===== src/rtl/dma_burst_fifo.sv =====
// Single-clock DMA burst FIFO with occupancy/threshold flags, sticky error flags,
// synchronous flush and a choice of registered or fall-through read data.
module dma_burst_fifo #(
   parameter int FIFO_WIDTH   = 16,
   parameter int FIFO_DEPTH   = 8,
   parameter int FALL_THROUGH = 0,
   parameter int AF_LEVEL     = FIFO_DEPTH - 2,
   parameter int AE_LEVEL     = 1
) (
   input  logic                          clk,
   input  logic                          rst_n,
   input  logic [FIFO_WIDTH-1:0]         data_in,
   input  logic                          wr_en,
   input  logic                          rd_en,
   input  logic                          flush,
   output logic [FIFO_WIDTH-1:0]         data_out,
   output logic                          rd_valid,
   output logic                          full,
   output logic                          empty,
   output logic                          almost_full,
   output logic                          almost_empty,
   output logic [$clog2(FIFO_DEPTH):0]   count,
   output logic                          overflow,
   output logic                          underflow
);

   localparam int AW = $clog2(FIFO_DEPTH);
   localparam int CW = AW + 1;

   // Handshake: wr_en/rd_en are requests sampled every rising edge. A request is
   // accepted (wr_acc/rd_acc) only when the FIFO can honour it in that cycle; a
   // rejected request is dropped and recorded in the sticky overflow/underflow
   // flag. rd_valid marks the cycles in which data_out carries a popped word.
   logic [AW-1:0]         wr_ptr_q, wr_ptr_d;
   logic [AW-1:0]         rd_ptr_q, rd_ptr_d;
   logic [CW-1:0]         count_q, count_d;
   logic                  overflow_q, overflow_d;
   logic                  underflow_q, underflow_d;
   logic [FIFO_WIDTH-1:0] mem_q [FIFO_DEPTH];
   logic                  full_w, empty_w;
   logic                  rd_acc, wr_acc;

   assign full_w  = (count_q == CW'(FIFO_DEPTH));
   assign empty_w = (count_q == '0);

   // Flush blocks both sides; a full FIFO still takes a write paired with a read.
   assign rd_acc = rd_en && !empty_w && !flush;
   assign wr_acc = wr_en && (!full_w || rd_acc) && !flush;

   always_comb begin
      wr_ptr_d    = wr_ptr_q;
      rd_ptr_d    = rd_ptr_q;
      count_d     = count_q;
      overflow_d  = overflow_q;
      underflow_d = underflow_q;
      if (flush) begin
         wr_ptr_d    = '0;
         rd_ptr_d    = '0;
         count_d     = '0;
         overflow_d  = 1'b0;
         underflow_d = 1'b0;
      end else begin
         if (wr_acc) wr_ptr_d = wr_ptr_q + 1'b1;
         if (rd_acc) rd_ptr_d = rd_ptr_q + 1'b1;
         case ({wr_acc, rd_acc})
            2'b10:   count_d = count_q + CW'(1);
            2'b01:   count_d = count_q - CW'(1);
            default: count_d = count_q;
         endcase
         if (wr_en && !wr_acc) overflow_d  = 1'b1;
         if (rd_en && empty_w) underflow_d = 1'b1;
      end
   end

   always_ff @(posedge clk or negedge rst_n) begin
      if (!rst_n) begin
         wr_ptr_q    <= '0;
         rd_ptr_q    <= '0;
         count_q     <= '0;
         overflow_q  <= 1'b0;
         underflow_q <= 1'b0;
      end else begin
         wr_ptr_q    <= wr_ptr_d;
         rd_ptr_q    <= rd_ptr_d;
         count_q     <= count_d;
         overflow_q  <= overflow_d;
         underflow_q <= underflow_d;
      end
   end

   // Storage is deliberately left out of reset so it can map onto RAM.
   always_ff @(posedge clk) begin
      if (wr_acc) mem_q[wr_ptr_q] <= data_in;
   end

   generate
      if (FALL_THROUGH != 0) begin : g_ft
         assign data_out = mem_q[rd_ptr_q];
         assign rd_valid = !empty_w;
      end else begin : g_reg
         logic [FIFO_WIDTH-1:0] data_out_q, data_out_d;
         logic                  rd_valid_q, rd_valid_d;

         always_comb begin
            data_out_d = data_out_q;
            rd_valid_d = 1'b0;
            if (rd_acc) begin
               data_out_d = mem_q[rd_ptr_q];
               rd_valid_d = 1'b1;
            end
         end

         always_ff @(posedge clk or negedge rst_n) begin
            if (!rst_n) begin
               data_out_q <= '0;
               rd_valid_q <= 1'b0;
            end else begin
               data_out_q <= data_out_d;
               rd_valid_q <= rd_valid_d;
            end
         end

         assign data_out = data_out_q;
         assign rd_valid = rd_valid_q;
      end
   endgenerate

   assign full         = full_w;
   assign empty        = empty_w;
   assign almost_full  = (count_q >= CW'(AF_LEVEL));
   assign almost_empty = (count_q <= CW'(AE_LEVEL));
   assign count        = count_q;
   assign overflow     = overflow_q;
   assign underflow    = underflow_q;

endmodule


===== config.mk =====
export PLATFORM = asap7
export DESIGN_NAME = dma_burst_fifo
export DESIGN_NICKNAME = d
export VERILOG_FILES = /design/src/rtl/dma_burst_fifo.sv
export SDC_FILE = /design/constraint.sdc
export NUM_CORES = 1
export LEC_CHECK = 0
export CORE_MARGIN = 1
export CORE_UTILIZATION = 55
export CORNER = WC
export CTS_BUF_LIST = BUFx16f_ASAP7_75t_R
export DETAILED_ROUTE_END_ITERATION = 8
export DONT_BUFFER_PORTS = 1
export GPL_TIMING_DRIVEN = 0
export PLACE_DENSITY = 0.82
export SLEW_MARGIN = 25
export SYNTH_ARGS = -nofsm -noshare
export SYNTH_HDL_FRONTEND = slang
export SYNTH_SLANG_ARGS = --single-unit
export TNS_END_PERCENT = 10

===== constraint.sdc =====
# times in ps, capacitances in fF
create_clock -name clk -period 400 [get_ports clk]
set_clock_uncertainty 10 [all_clocks]
set_input_delay 40 -clock clk [delete_from_list [all_inputs] [get_ports clk]]
set_output_delay 40 -clock clk [all_outputs]
set_load 2 [all_outputs]

* Yosys cells after proc, flatten, opt, wreduce, memory -nomap -nowiden
Memories as Yosys holds them, arrays and structs flattened. A register that Yosys moved wholly into a read port is not among the register bits.
Index checks and enable logic that the tools add are counted.
** Operators by class
- $add $sub $neg :: 4
- $lt $le $gt $ge :: 2
- Equal/unequal tests :: 3
- Muxes and demuxes :: 13
- Reduce and logical (&&, ||, !) cells :: 18
** Operators by type and width (number)
- $mux W3 :: 4
- $pmux W4 S2 :: 1
- $reduce_bool A2 Y1 :: 4
- $mux W1 :: 7
- $add A3 B1 Y3 const B :: 2
- $logic_and A1 B1 Y1 :: 6
- $logic_not A1 Y1 :: 5
- $add A4 B1 Y4 const B :: 1
- $eq A4 B4 Y1 const B :: 1
- $ge A4 B3 Y1 const B :: 1
- $le A4 B1 Y1 const B :: 1
- $logic_not A4 Y1 :: 1
- $mux W4 :: 1
- $sub A4 B1 Y4 const B :: 1
- $reduce_bool A3 Y1 :: 1
- $eq A2 B1 Y1 const B :: 1
- $eq A2 B2 Y1 const B :: 1
- $logic_or A1 B1 Y1 :: 1
** Storage, ports and cells
- Register bits after elaboration :: 13
- RAM bits :: 128
- Input port bits :: 21
- Output and inout port bits :: 27
- Word-level logic and storage cells :: 47
- Memories :: 1
** Memory list
- mem_q :: depth 8, width 16, read ports 1, clocked after Yosys merged registers in 1, write ports 1, RTL line 39 : logic [FIFO_WIDTH-1:0] mem_q [FIFO_DEPTH];

* Longest topological paths before layout
Gate-level depths: netlist (run 1).
- Word-level depth :: 11
- Gate-level depth with buffers :: 8
- Mapped depth without buffers :: 6

* Least setup slack after synthesis (run 1)
OpenSTA, ideal clock, no wires.
- Path type :: reg2reg
- Start point :: reg count_q[2] (netlist: count[2])
- End point :: mem mem_q[7][12]
- Library setup time :: 28.3 ps
- Arrival :: 409.4 ps
- Required time :: 361.7 ps
- Setup slack :: -47.7 ps
- Cell stages (with the launch flop) :: 9
- Buffers on the path :: 3
- Period minus slack after synthesis :: 447.7 ps
- Cells stage by stage :: DFFASRHQNx1 > BUFx6f > AND3x4 > AO211x2 > OR4x1 > BUFx3 > BUFx3 > NAND2x1 > OA21x2
** On the way
- Longest elaborated chain between the ends :: 9
- Elaborated cells on any way between the ends :: 11
- Classes of those cells :: eq/ne: 1; mux: 2; reduce/logical: 8
** Ends and longest elaborated chain
- start: declaration :: RTL line 36 : logic [CW-1:0] count_q, count_d;
- start signal: assignment :: RTL line 85 : count_q <= count_d;
- $logic_not A4 Y1 :: RTL line 44 : assign empty_w = (count_q == '0);
- $logic_not A1 Y1 :: RTL line 47 : assign rd_acc = rd_en && !empty_w && !flush;
- $logic_and A1 B1 Y1 (2 in series) :: RTL line 47
- $logic_or A1 B1 Y1 * :: RTL line 48 : assign wr_acc = wr_en && (!full_w || rd_acc) && !flush;
- $logic_and A1 B1 Y1 * (2 in series) :: RTL line 48
- $mux W1 * :: RTL line 93 : if (wr_acc) mem_q[wr_ptr_q] <= data_in;
- $mux W1 (not written as such) * :: RTL line 93
- end: declaration :: RTL line 39
Every way passes the cells marked *; elsewhere a longest branch is shown, timed or not.

* Worst setup path after layout (run 1)
- Start point :: reg count_q[0] (netlist: count[0])
- End point :: mem mem_q[4][4]
The elaborated chain is that of the path after synthesis.

==> results of run 1 <==
[worst max-delay path: stages, from the launching register on]
cell,delay (ps)
DFFASRHQNx1,90
BUFx6f,36
AND3x4,44
AOI211x1,28
BUFx6f,38
AND4x2,74
BUFx6f,46
NOR2x1,20
AO21x2,40
[cells in the final DEF (no fill, tap or decap), drive strengths merged, types with 32 or more instances in the layout]
cell type	netlist	layout
OA21	66	66
INV	95	107
AND3	32	32
BUF	56	120
DFFHQN	128	128
OA211	66	66
NOR2	53	53
NAND2	130	130
AO21	89	89
[where the power goes]
group / leakage (nW) / switching (mW) / internal, mW
clock network: 137 / 0.149 / 0.247
registers: 470 / 0.0396 / 0.473
logic: 976 / 0.112 / 0.143
[final cells by class]
cell class	count	share of cell area, %
well taps	102	2.43
inverters	95	3.43
flip-flops and latches	157	39.4
repair buffers	46	2.93
plain buffers	56	5.40
clock buffers	18	4.71
clock inverters	12	0.607
tie cells	29	1.04
multi-input cells	506	40.0
[registers in the layout, indices dropped and copies added, names as in the netlist]
register,flops
count,4
data_out,16
wr_ptr_q,3
mem_q,128
underflow,1
rd_valid,1
overflow,1
rd_ptr_q,3
[final timing paths]
check	start	endpoint	slack, ps	cells after the start
setup / recovery	count[0]	mem_q[4][4]	-41	8
hold / removal	data_in[1]	mem_q[1][1]	1	2
setup reg to reg	count[0]	mem_q[4][4]	-41	8
hold reg to reg	mem_q[2][4]	mem_q[2][4]	88	2
max in group asynchronous	rst_n	wr_ptr_q[2]	329	2
min in group asynchronous	rst_n	data_out[9]	4	2
[stage by stage]
| step | util (%) | instances |
|---|---|---|
| 2_1_floorplan | - | 843 |
| 3_3_place_gp | 58.0 | 945 |
| 3_5_place_dp | 58.0 | 945 |
| 4_1_cts | 63.6 | 1018 |
| 5_1_grt | 64.1 | 1021 |
| 6_report | 64.1 | 1021 |
[kinds of logic (layout without fill, tap and decap cells)]
logic type,after synthesis,in the layout,synth area share (%)
AOI/OAI and AO/OA,228,228,22.3
xor gates and xnor gates,2,2,0.315
and+or+nand+nor,276,276,23.3
buffers and inverters,151,227,8.58
DFF,157,157,45.4
other,1,29,0.0411
[routing by layer]
layer / global-route usage [%] / up-vias / part of all wire [%]
M6: 0 / 0 / 0
M2: 25.9 / 3876 / 39
M7: 0 / - / 0
M4: 2.33 / 43 / 12
M3: 20.3 / 436 / 47
M5: 2.67 / 2 / 2.0
M1: - / 2854 / -
[timing repair]
action | CTS | global route
resized for setup | 35 | 22
cloned | 3 | 0
setup buffers | 14 | 2
endpoints found under the setup margin | 153 | 148
pin swaps | 18 | 5
hold endpoints to repair | 162 | 8
hold buffers | 26 | 1
==> summary.txt, run 1 <==
Clocking
  • Clk root buf: BUFx16f
  • CTS sink cnt: 157
  • CTS buffer count: 17
  • Clock latency on the worst-skew pair: 82 ps
  • H-tree depth: 4
  • Clock tree buffer depth: 2
  • CTS tree: done
  • Clock-pin slew on the worst setup and hold paths: 16 ps

Synthesis
  • Mapped cell area: 106 sq um
  • Post-synth top cells: 130 x NAND2x1, 128 x DFFHQNx1, 95 x INVx1
  • Yosys cell types: 31
  • Count leader, synth: NAND2x1
  • Syn_area_per_cell: 0.131 sq um
  • Synth area leaders: DFFHQNx1 35%, NAND2x1 11%, DFFASRHQNx1 10%
  • Ys Warns: 1
  • Post-synth top area share: 35.1%
  • Leading area contributor after synthesis: DFFHQNx1
  • Sequential area share after synthesis: 45.4%
  • Synth async-reset ratio: 18.5%
  • Mapped Cells: 815
  • Synth Register Bits: 157
  • Synth Flop Type: DFFHQNx1

Finish
  • Final #Nets: 929
  • # diodes: 0
  • Multi-input logic area: 49.1 sq um
  • Fillcell total: 1,003
  • Share of cells above drive strength 1: 35.7%
  • Seq. cell area: 48.3 sq um
  • Synthesis-to-layout area growth: 15.2%
  • Fin area: 123 sq um

Die
  • Starting density of the core: 55.7%
  • Core area: 191 sq um
  • Chip Width: 15.9 um
  • I/O Pins: 48
  • Die Area: 253 sq um
  • Site Rows: 51
  • Die Y: 15.9 um

Route
  • Total number of vias: 7,211
  • WL M2: 820 um
  • DR iter-0 viols: 148
  • DR WL/cell: 2.06 um
  • DRC: 0
  • DRT Wirelength: 2110 um
  • Via/cell ratio: 7.06
  • DRT Pass-1 Iters: 4
  • DRT antenna net count: 0
  • M3 wire len: 997 um
  • M4 WL: 243 um

Min path
  • Hold crit path type: in -> reg

STA
  • Setup TNS: -3948 ps
  • Setup violations, final: 128
  • Worst relative slew slack: 42.5%
  • RSZ-0062 raised after global routing: true
  • Fmax achieved: 2270 MHz
  • Fin. max-slew vios: 0
  • Setup ws final: -40.9 ps
  • Final Hold Fails: 0
  • Fin Hold WS: 1.45 ps
  • Slew @ Worst Pin: 184 ps
  • Final Cycle Share: 110%
  • Minimum period implied by the final worst setup slack: 441 ps

Global routing
  • Total gr overflow: 0
  • Overall routing resource usage: 10.5%
  • First-pass GRT wire length: 3290 um
  • Pin count of the biggest net entering global routing: 30
  • Number of global-route vias before repair: 6,483

Power
  • Power Total: 1.16 mW
  • Pleak: 1580 nW
  • P per Cell Area: 9500 mW/mm^2
  • VDD IR max: 4040 uV

Worst setup path
  • Crit path max fanout: 10
  • Worst EP required: 461 ps
  • Crit path kind: reg -> reg
  • Critical Path Source Type: flip-flop
  • CP endpoint kind: flip-flop
  • Worst path arrival time: 502 ps

Status
  • Status: finished with violations
  • Failing checks: setup timing

Run
  • Max-cap violations: 0

Placement
  • GP Congestion: 0.579
  • Worst slack, placed: -95.5 ps
  • Post-DP HPWL: 1540 um
  • IO buf count: 0
  • Placed inst area: 111 sq um
(Power assumes the default switching activity.)
==> run 2, diff against run 1 <==
--- a/config.mk
+++ b/config.mk
@@ -5,6 +5,7 @@
 export SDC_FILE = /design/constraint.sdc
 export NUM_CORES = 1
 export LEC_CHECK = 0
+export ABC_AREA = 0
 export CORE_MARGIN = 1
 export CORE_UTILIZATION = 55
 export CORNER = WC
@@ -12,6 +13,7 @@
 export DETAILED_ROUTE_END_ITERATION = 8
 export DONT_BUFFER_PORTS = 1
 export GPL_TIMING_DRIVEN = 0
+export MAX_ROUTING_LAYER = M5
 export PLACE_DENSITY = 0.82
 export SLEW_MARGIN = 25
 export SYNTH_ARGS = -nofsm -noshare
==> summary.txt, run 2 (synthesized netlist as in run 1, its figures left out) <==
Worst setup path
  • CP endpoint kind: flip-flop
  • CP top delay family: simple AND/OR/NAND/NOR gates
  • Crit path max fanout: 7 (-3)
  • Cell Chain, Critical Path: BUFx6f -> AND3x4 -> AOI211x1 -> AND4x2 -> BUFx6f -> NOR2x1 -> AO21x2
  • Critical-path top delay cell: AND4x2
  • Critical Path Source Type: flip-flop
  • Critical path's most frequent cell: BUFx6f
  • Crit path kind: reg -> reg
  • Worst path arrival time: 515 ps (+13 ps)
  • CP peak stage delay: 94 ps (+4 ps)
  • Worst EP required: 463 ps (+2 ps)
  • CP bufs+invs: 2 (-1)

Die
  • Chip Width: 15.9 um (unchanged)
  • Die Y: 15.9 um (unchanged)
  • I/O Pins: 48 (unchanged)
  • Die Area: 253 sq um (unchanged)
  • Starting density of the core: 55.7% (unchanged)
  • Site Rows: 51 (unchanged)
  • Core area: 191 sq um (unchanged)

Finish
  • Share of cells above drive strength 1: 36.4% (+0.67 points)
  • Reg with most FFs: mem_q
  • Final core utilization: 64.5% (+0.34 points)
  • # diodes: 0 (unchanged)
  • Seq. cell area: 48.3 sq um (unchanged)
  • Commonest non-fill, non-tap cell in the layout: DFFHQNx1
  • Commonest non-fill, non-tap cells in the layout: 128 x DFFHQNx1, 127 x NAND2x1, 96 x INVx1
  • Max FFs per register: 128 (unchanged)
  • Multi-input logic area: 49.3 sq um (+0.45%)
  • Final #Nets: 934 (+0.54%)
  • Fillcell total: 995 (-0.80%)
  • Synthesis-to-layout area growth: 15.8%

Run
  • Max-cap violations: 0 (unchanged)

Route
  • Via/cell ratio: 7.12 (+0.84%)
  • DRC: 0 (unchanged)
  • DR WL/cell: 2.08 um (+0.65%)
  • Total number of vias: 7,307 (+1.3%)
  • DR iter-0 viols: 153 (+3.4%)
  • DRT Wirelength: 2130 um (+1.1%)
  • DRT antenna net count: 0 (unchanged)
  • DRT Pass-1 Iters: 5 (+1)

Clocking
  • CTS buffer count: 17 (unchanged)
  • Clock latency on the worst-skew pair: 84 ps (+2 ps)
  • Clock-pin slew on the worst setup and hold paths: 17 ps (about the same)
  • H-tree depth: 4 (unchanged)
  • Clock tree buffer depth: 2 (unchanged)
  • CTS tree: done
  • Clk root buf: BUFx16f
  • CTS sink cnt: 157 (unchanged)

STA
  • Final Hold Fails: 0 (unchanged)
  • Worst relative slew slack: 40.7% (-1.8 points)
  • Setup ws final: -51.2 ps (-10.3 ps)
  • Minimum period implied by the final worst setup slack: 451 ps (+10.3 ps)
  • Final Cycle Share: 113% (+2.6 points)
  • RSZ-0062 raised after global routing: true
  • Fin. max-slew vios: 0 (unchanged)
  • Slew @ Worst Pin: 190 ps (+5.73 ps)
  • Fmax achieved: 2220 MHz (-2.3%)
  • Setup TNS: -5056 ps (-1108 ps)
  • Setup violations, final: 146 (+14%)

Global routing
  • Number of global-route vias before repair: 6,498 (+0.23%)
  • Total gr overflow: 0 (unchanged)
  • Overall routing resource usage: 13.7% (+3.2 points)
  • First-pass GRT wire length: 3320 um (+0.79%)
  • Pin count of the biggest net entering global routing: 30 (unchanged)

Placement
  • IO buf count: 0 (unchanged)
  • GP Congestion: 0.635 (+9.7%)
  • Post-DP HPWL: 1540 um (unchanged)

Power
  • Pleak: 1600 nW (+0.92%)
  • P per Cell Area: 9490 mW/mm^2 (-0.12%)
  • VDD IR max: 4060 uV (+0.38%)

Min path
  • Hold crit path type: in -> reg

Status
  • Status: finished with violations
  • Failing checks: setup timing
## run 2: cell type report
type                            instances  area share [%]
Sequential cell                       157            39.2
Tap cell                              102            2.41
Timing Repair Buffer                   51            3.12
Tie cell                               29            1.03
Clock inverter                         12           0.604
Inverter                               95            3.43
Multi-Input combinational cell        506            40.0
Clock buffer                           18            4.69
Buffer                                 56            5.49
## run 2: worst paths after layout
check / start / to / slack, ps / cells past startpoint
worst max register to register: count[0] / mem_q[1][2] / -51 / 7
worst min register to register: mem_q[2][4] / mem_q[2][4] / 87 / 2
max in group asynchronous: rst_n / wr_ptr_q[1] / 326 / 2
min in group asynchronous: rst_n / data_out[9] / 4 / 2
worst max-delay path: count[0] / mem_q[1][2] / -51 / 7
worst min-delay path: data_in[10] / mem_q[3][10] / 3 / 2
## run 2: per-layer routing
metal,routed length [um],vias to the layer above,GRT usage (%)
M3,1000,450,20.4
M5,49,0,2.86
M6,0,0,-
M1,-,2864,-
M4,244,53,2.01
M2,834,3940,26.1
M7,0,-,-
## run 2: stage by stage
step | power, mW | hold WS [ps] | cells | cell area [sq um] | setup slack [ps]
5_1_grt | 1.20 | 2.48 | 1026 | 123 | -57.3
4_1_cts | 1.17 | -43.6 | 1021 | 122 | -49.2
3_3_place_gp | 0.756 | 2.70 | 945 | 111 | -86.3
2_1_floorplan | 0.734 | 1.75 | 843 | 108 | -41.3
3_5_place_dp | 0.759 | 2.67 | 945 | 111 | -95.6
6_report | 1.17 | 2.79 | 1026 | 123 | -51.2
## run 2: power by group
part	switching (mW)	internal [mW]	total [mW]	leakage (nW)
clock network	0.150	0.247	0.397	137
registers	0.0406	0.473	0.514	470
logic	0.113	0.144	0.258	991
total	0.304	0.864	1.17	1600
## run 2: timing repair
item                       CTS  global route
setup endpoints to repair  153           151
cloned                       2             1
pin swaps                   20             7
hold endpoints to repair   162             8
setup buffers               17             3
hold buffers                27             1
resized for setup           42            20
==> run 3, diff against run 2 <==
--- a/config.mk
+++ b/config.mk
@@ -14,7 +14,7 @@
 export DONT_BUFFER_PORTS = 1
 export GPL_TIMING_DRIVEN = 0
 export MAX_ROUTING_LAYER = M5
-export PLACE_DENSITY = 0.82
+export PLACE_DENSITY = 0.79
 export SLEW_MARGIN = 25
 export SYNTH_ARGS = -nofsm -noshare
 export SYNTH_HDL_FRONTEND = slang
==> constraint.sdc (replaced) <==
# times in ps, capacitances in fF
create_clock -name clk -period 550 [get_ports clk]
set_clock_uncertainty 10 [all_clocks]
set_input_delay 55 -clock clk [delete_from_list [all_inputs] [get_ports clk]]
set_output_delay 55 -clock clk [all_outputs]
set_load 2 [all_outputs]
==> summary.txt, run 3 (synthesized netlist as in run 1, its figures left out) <==
Status
  • Status: complete, no violations

STA
  • Setup violations, final: 0 (-100%)
  • RSZ-0062 raised after global routing: false
  • Fmax achieved: 2010 MHz (-9.2%)
  • Setup TNS: 0 ps (+5056 ps)
  • Fin. max-slew vios: 0 (unchanged)
  • Minimum period implied by the final worst setup slack: 497 ps (+45.5 ps)
  • Fin Hold WS: 5.20 ps (+2.41 ps)
  • Worst relative slew slack: 41.8% (+1.1 points)
  • Final Hold Fails: 0 (unchanged)
  • Final Cycle Share: 90.3% (-22 points)
  • Slew @ Worst Pin: 186 ps (-3.51 ps)

Finish
  • Seq. cell area: 48.3 sq um (unchanged)
  • Fin area: 119 sq um (-3.5%)
  • Share of cells above drive strength 1: 33.7% (-2.7 points)
  • Multi-input logic area: 48.9 sq um (-0.77%)
  • Final non-filler cell total: 999 (-2.6%)
  • Fillcell total: 1,004 (+0.90%)
  • Synthesis-to-layout area growth: 11.8%
  • Commonest non-fill, non-tap cell in the layout: NAND2x1
  • Max FFs per register: 128 (unchanged)
  • Final #Nets: 905 (-3.1%)
  • # diodes: 0 (unchanged)
  • Final core utilization: 62.2% (-2.2 points)
  • Commonest non-fill, non-tap cells in the layout: 130 x NAND2x1, 128 x DFFHQNx1, 96 x INVx1
  • Reg with most FFs: mem_q

Power
  • Sw Share: 26.1% (+0.092 points)
  • Comb pwr share: 21.4% (-0.7 points)
  • Int Power: 0.625 mW (-28%)
  • VDD IR max: 2850 uV (-30%)
  • NetSw: 0.221 mW (-27%)
  • Clock Power Share: 34.6% (+0.6 points)
  • Sequential share of power: 44.0% (about the same)
  • P per Cell Area: 7120 mW/mm^2 (-25%)
  • Pleak: 1470 nW (-8.2%)

Clocking
  • Post-cts resize count: 0 (-100%)
  • Clock latency on the worst-skew pair: 83 ps (about the same)
  • CTS buffer count: 17 (unchanged)
  • Clock tree buffer depth: 2 (unchanged)
  • Hold bufs inserted after CTS: 22 (-19%)
  • CTS sink cnt: 157 (unchanged)
  • Clk root buf: BUFx16f
  • CTS tree: done
  • # Post-CTS Setup Buffers: 0 (-17)
  • H-tree depth: 4 (unchanged)
  • Clock-pin slew on the worst setup and hold paths: 17 ps (about the same)

Route
  • DR WL/cell: 2.07 um (-0.48%)
  • DRC: 0 (unchanged)
  • DRT Wirelength: 2070 um (-3.1%)
  • Via/cell ratio: 7.03 (-1.3%)
  • DRT Pass-1 Iters: 4 (-1)
  • DRT antenna net count: 0 (unchanged)
  • DR iter-0 viols: 191 (+25%)
  • Total number of vias: 7,020 (-3.9%)

Worst setup path
  • Critical Path Source Type: flip-flop
  • Worst EP required: 598 ps (+135 ps)
  • Crit path kind: reg -> reg
  • CP endpoint kind: flip-flop
  • R2R cell count: 5 (-2)
  • Worst path arrival time: 545 ps (+30 ps)
  • R2R Setup Slk: 53 ps (+105 ps)
  • Crit path max fanout: 10 (+3)

Placement
  • Placed cell count: 945 (unchanged)
  • Post-DP HPWL: 1560 um (+1.2%)
  • IO buf count: 0 (unchanged)
  • GP Congestion: 0.630 (-0.80%)
  • Placed inst area: 111 sq um (-0.24%)

Run
  • Max-cap violations: 0 (unchanged)

Min path
  • Hold depth: 3 (+1)
  • Hold crit path type: in -> reg

Die
  • Site Rows: 51 (unchanged)
  • Die Y: 15.9 um (unchanged)
  • Starting density of the core: 55.7% (unchanged)
  • I/O Pins: 48 (unchanged)
  • Core area: 191 sq um (unchanged)
  • Chip Width: 15.9 um (unchanged)
  • Die Area: 253 sq um (unchanged)

Global routing
  • Total gr overflow: 0 (unchanged)
  • First-pass GRT wire length: 3170 um (-4.3%)
  • Number of global-route vias before repair: 6,235 (-4.0%)
  • Overall routing resource usage: 13.2% (-0.51 points)
  • Pin count of the biggest net entering global routing: 30 (unchanged)
-- run 3: cell types whose count changed in the layout (fill, tap and decap cells not counted), moves of 3 or more --
cell,delta
NAND2x1,+3
BUFx6f,-17
BUFx3,+5
NAND2x2,-3
BUFx12f,-4
BUFx2,-13
-- run 3: path summary, 6_finish.rpt --
kind                                   from            to
worst max-delay path               count[3]   mem_q[2][8]
worst min-delay path                  flush      count[3]
worst max register to register     count[3]   mem_q[2][8]
worst min register to register  mem_q[2][6]   mem_q[2][6]
max in group asynchronous             rst_n      count[0]
min in group asynchronous             rst_n  data_out[10]
-- run 3: stage by stage --
| stage | power (mW) | setup WS, ps |
|---|---|---|
| floorplan | 0.534 | 102 |
| global placement | 0.551 | 61.9 |
| detailed placement | 0.553 | 62.8 |
| CTS | 0.850 | 60.9 |
| global route | 0.869 | 38.0 |
| finish | 0.847 | 53.3 |
-- run 3: worst max-delay path, stage by stage, from the launching register on --
cell and delay [ps]:
DFFASRHQNx1 127, NOR2x1 50, AOI211x1 85, NAND2x1 86, BUFx2 71, AO21x1 39
-- run 3: power groups by stage --
stage	sequential, mW	clock [mW]	combinational (mW)
after detailed placement	0.379	0	0.174
after CTS	0.373	0.295	0.181
after floorplan	0.376	0	0.158
final	0.373	0.294	0.181
after global placement	0.378	0	0.172
after global routing	0.375	0.303	0.191
-- run 3: layout make-up --
class                           count  area share [%]
Buffer                             56            4.18
Clock buffer                       18            4.85
Clock inverter                     14           0.809
Inverter                           95            3.49
Multi-Input combinational cell    506            41.1
Sequential cell                   157            40.6
Tap cell                          102            2.50
Tie cell                           29            1.07
Timing Repair Buffer               22            1.35
-- run 3: layer usage --
| layer | GRT usage [%] | routed length [um] | vias up |
|---|---|---|---|
| M4 | 2.17 | 198 | 47 |
| M5 | 2.42 | 42 | 0 |
| M7 | - | 0 | - |
| M1 | - | - | 2808 |
| M2 | 26.0 | 874 | 3822 |
| M6 | - | 0 | 0 |
| M3 | 19.1 | 949 | 343 |
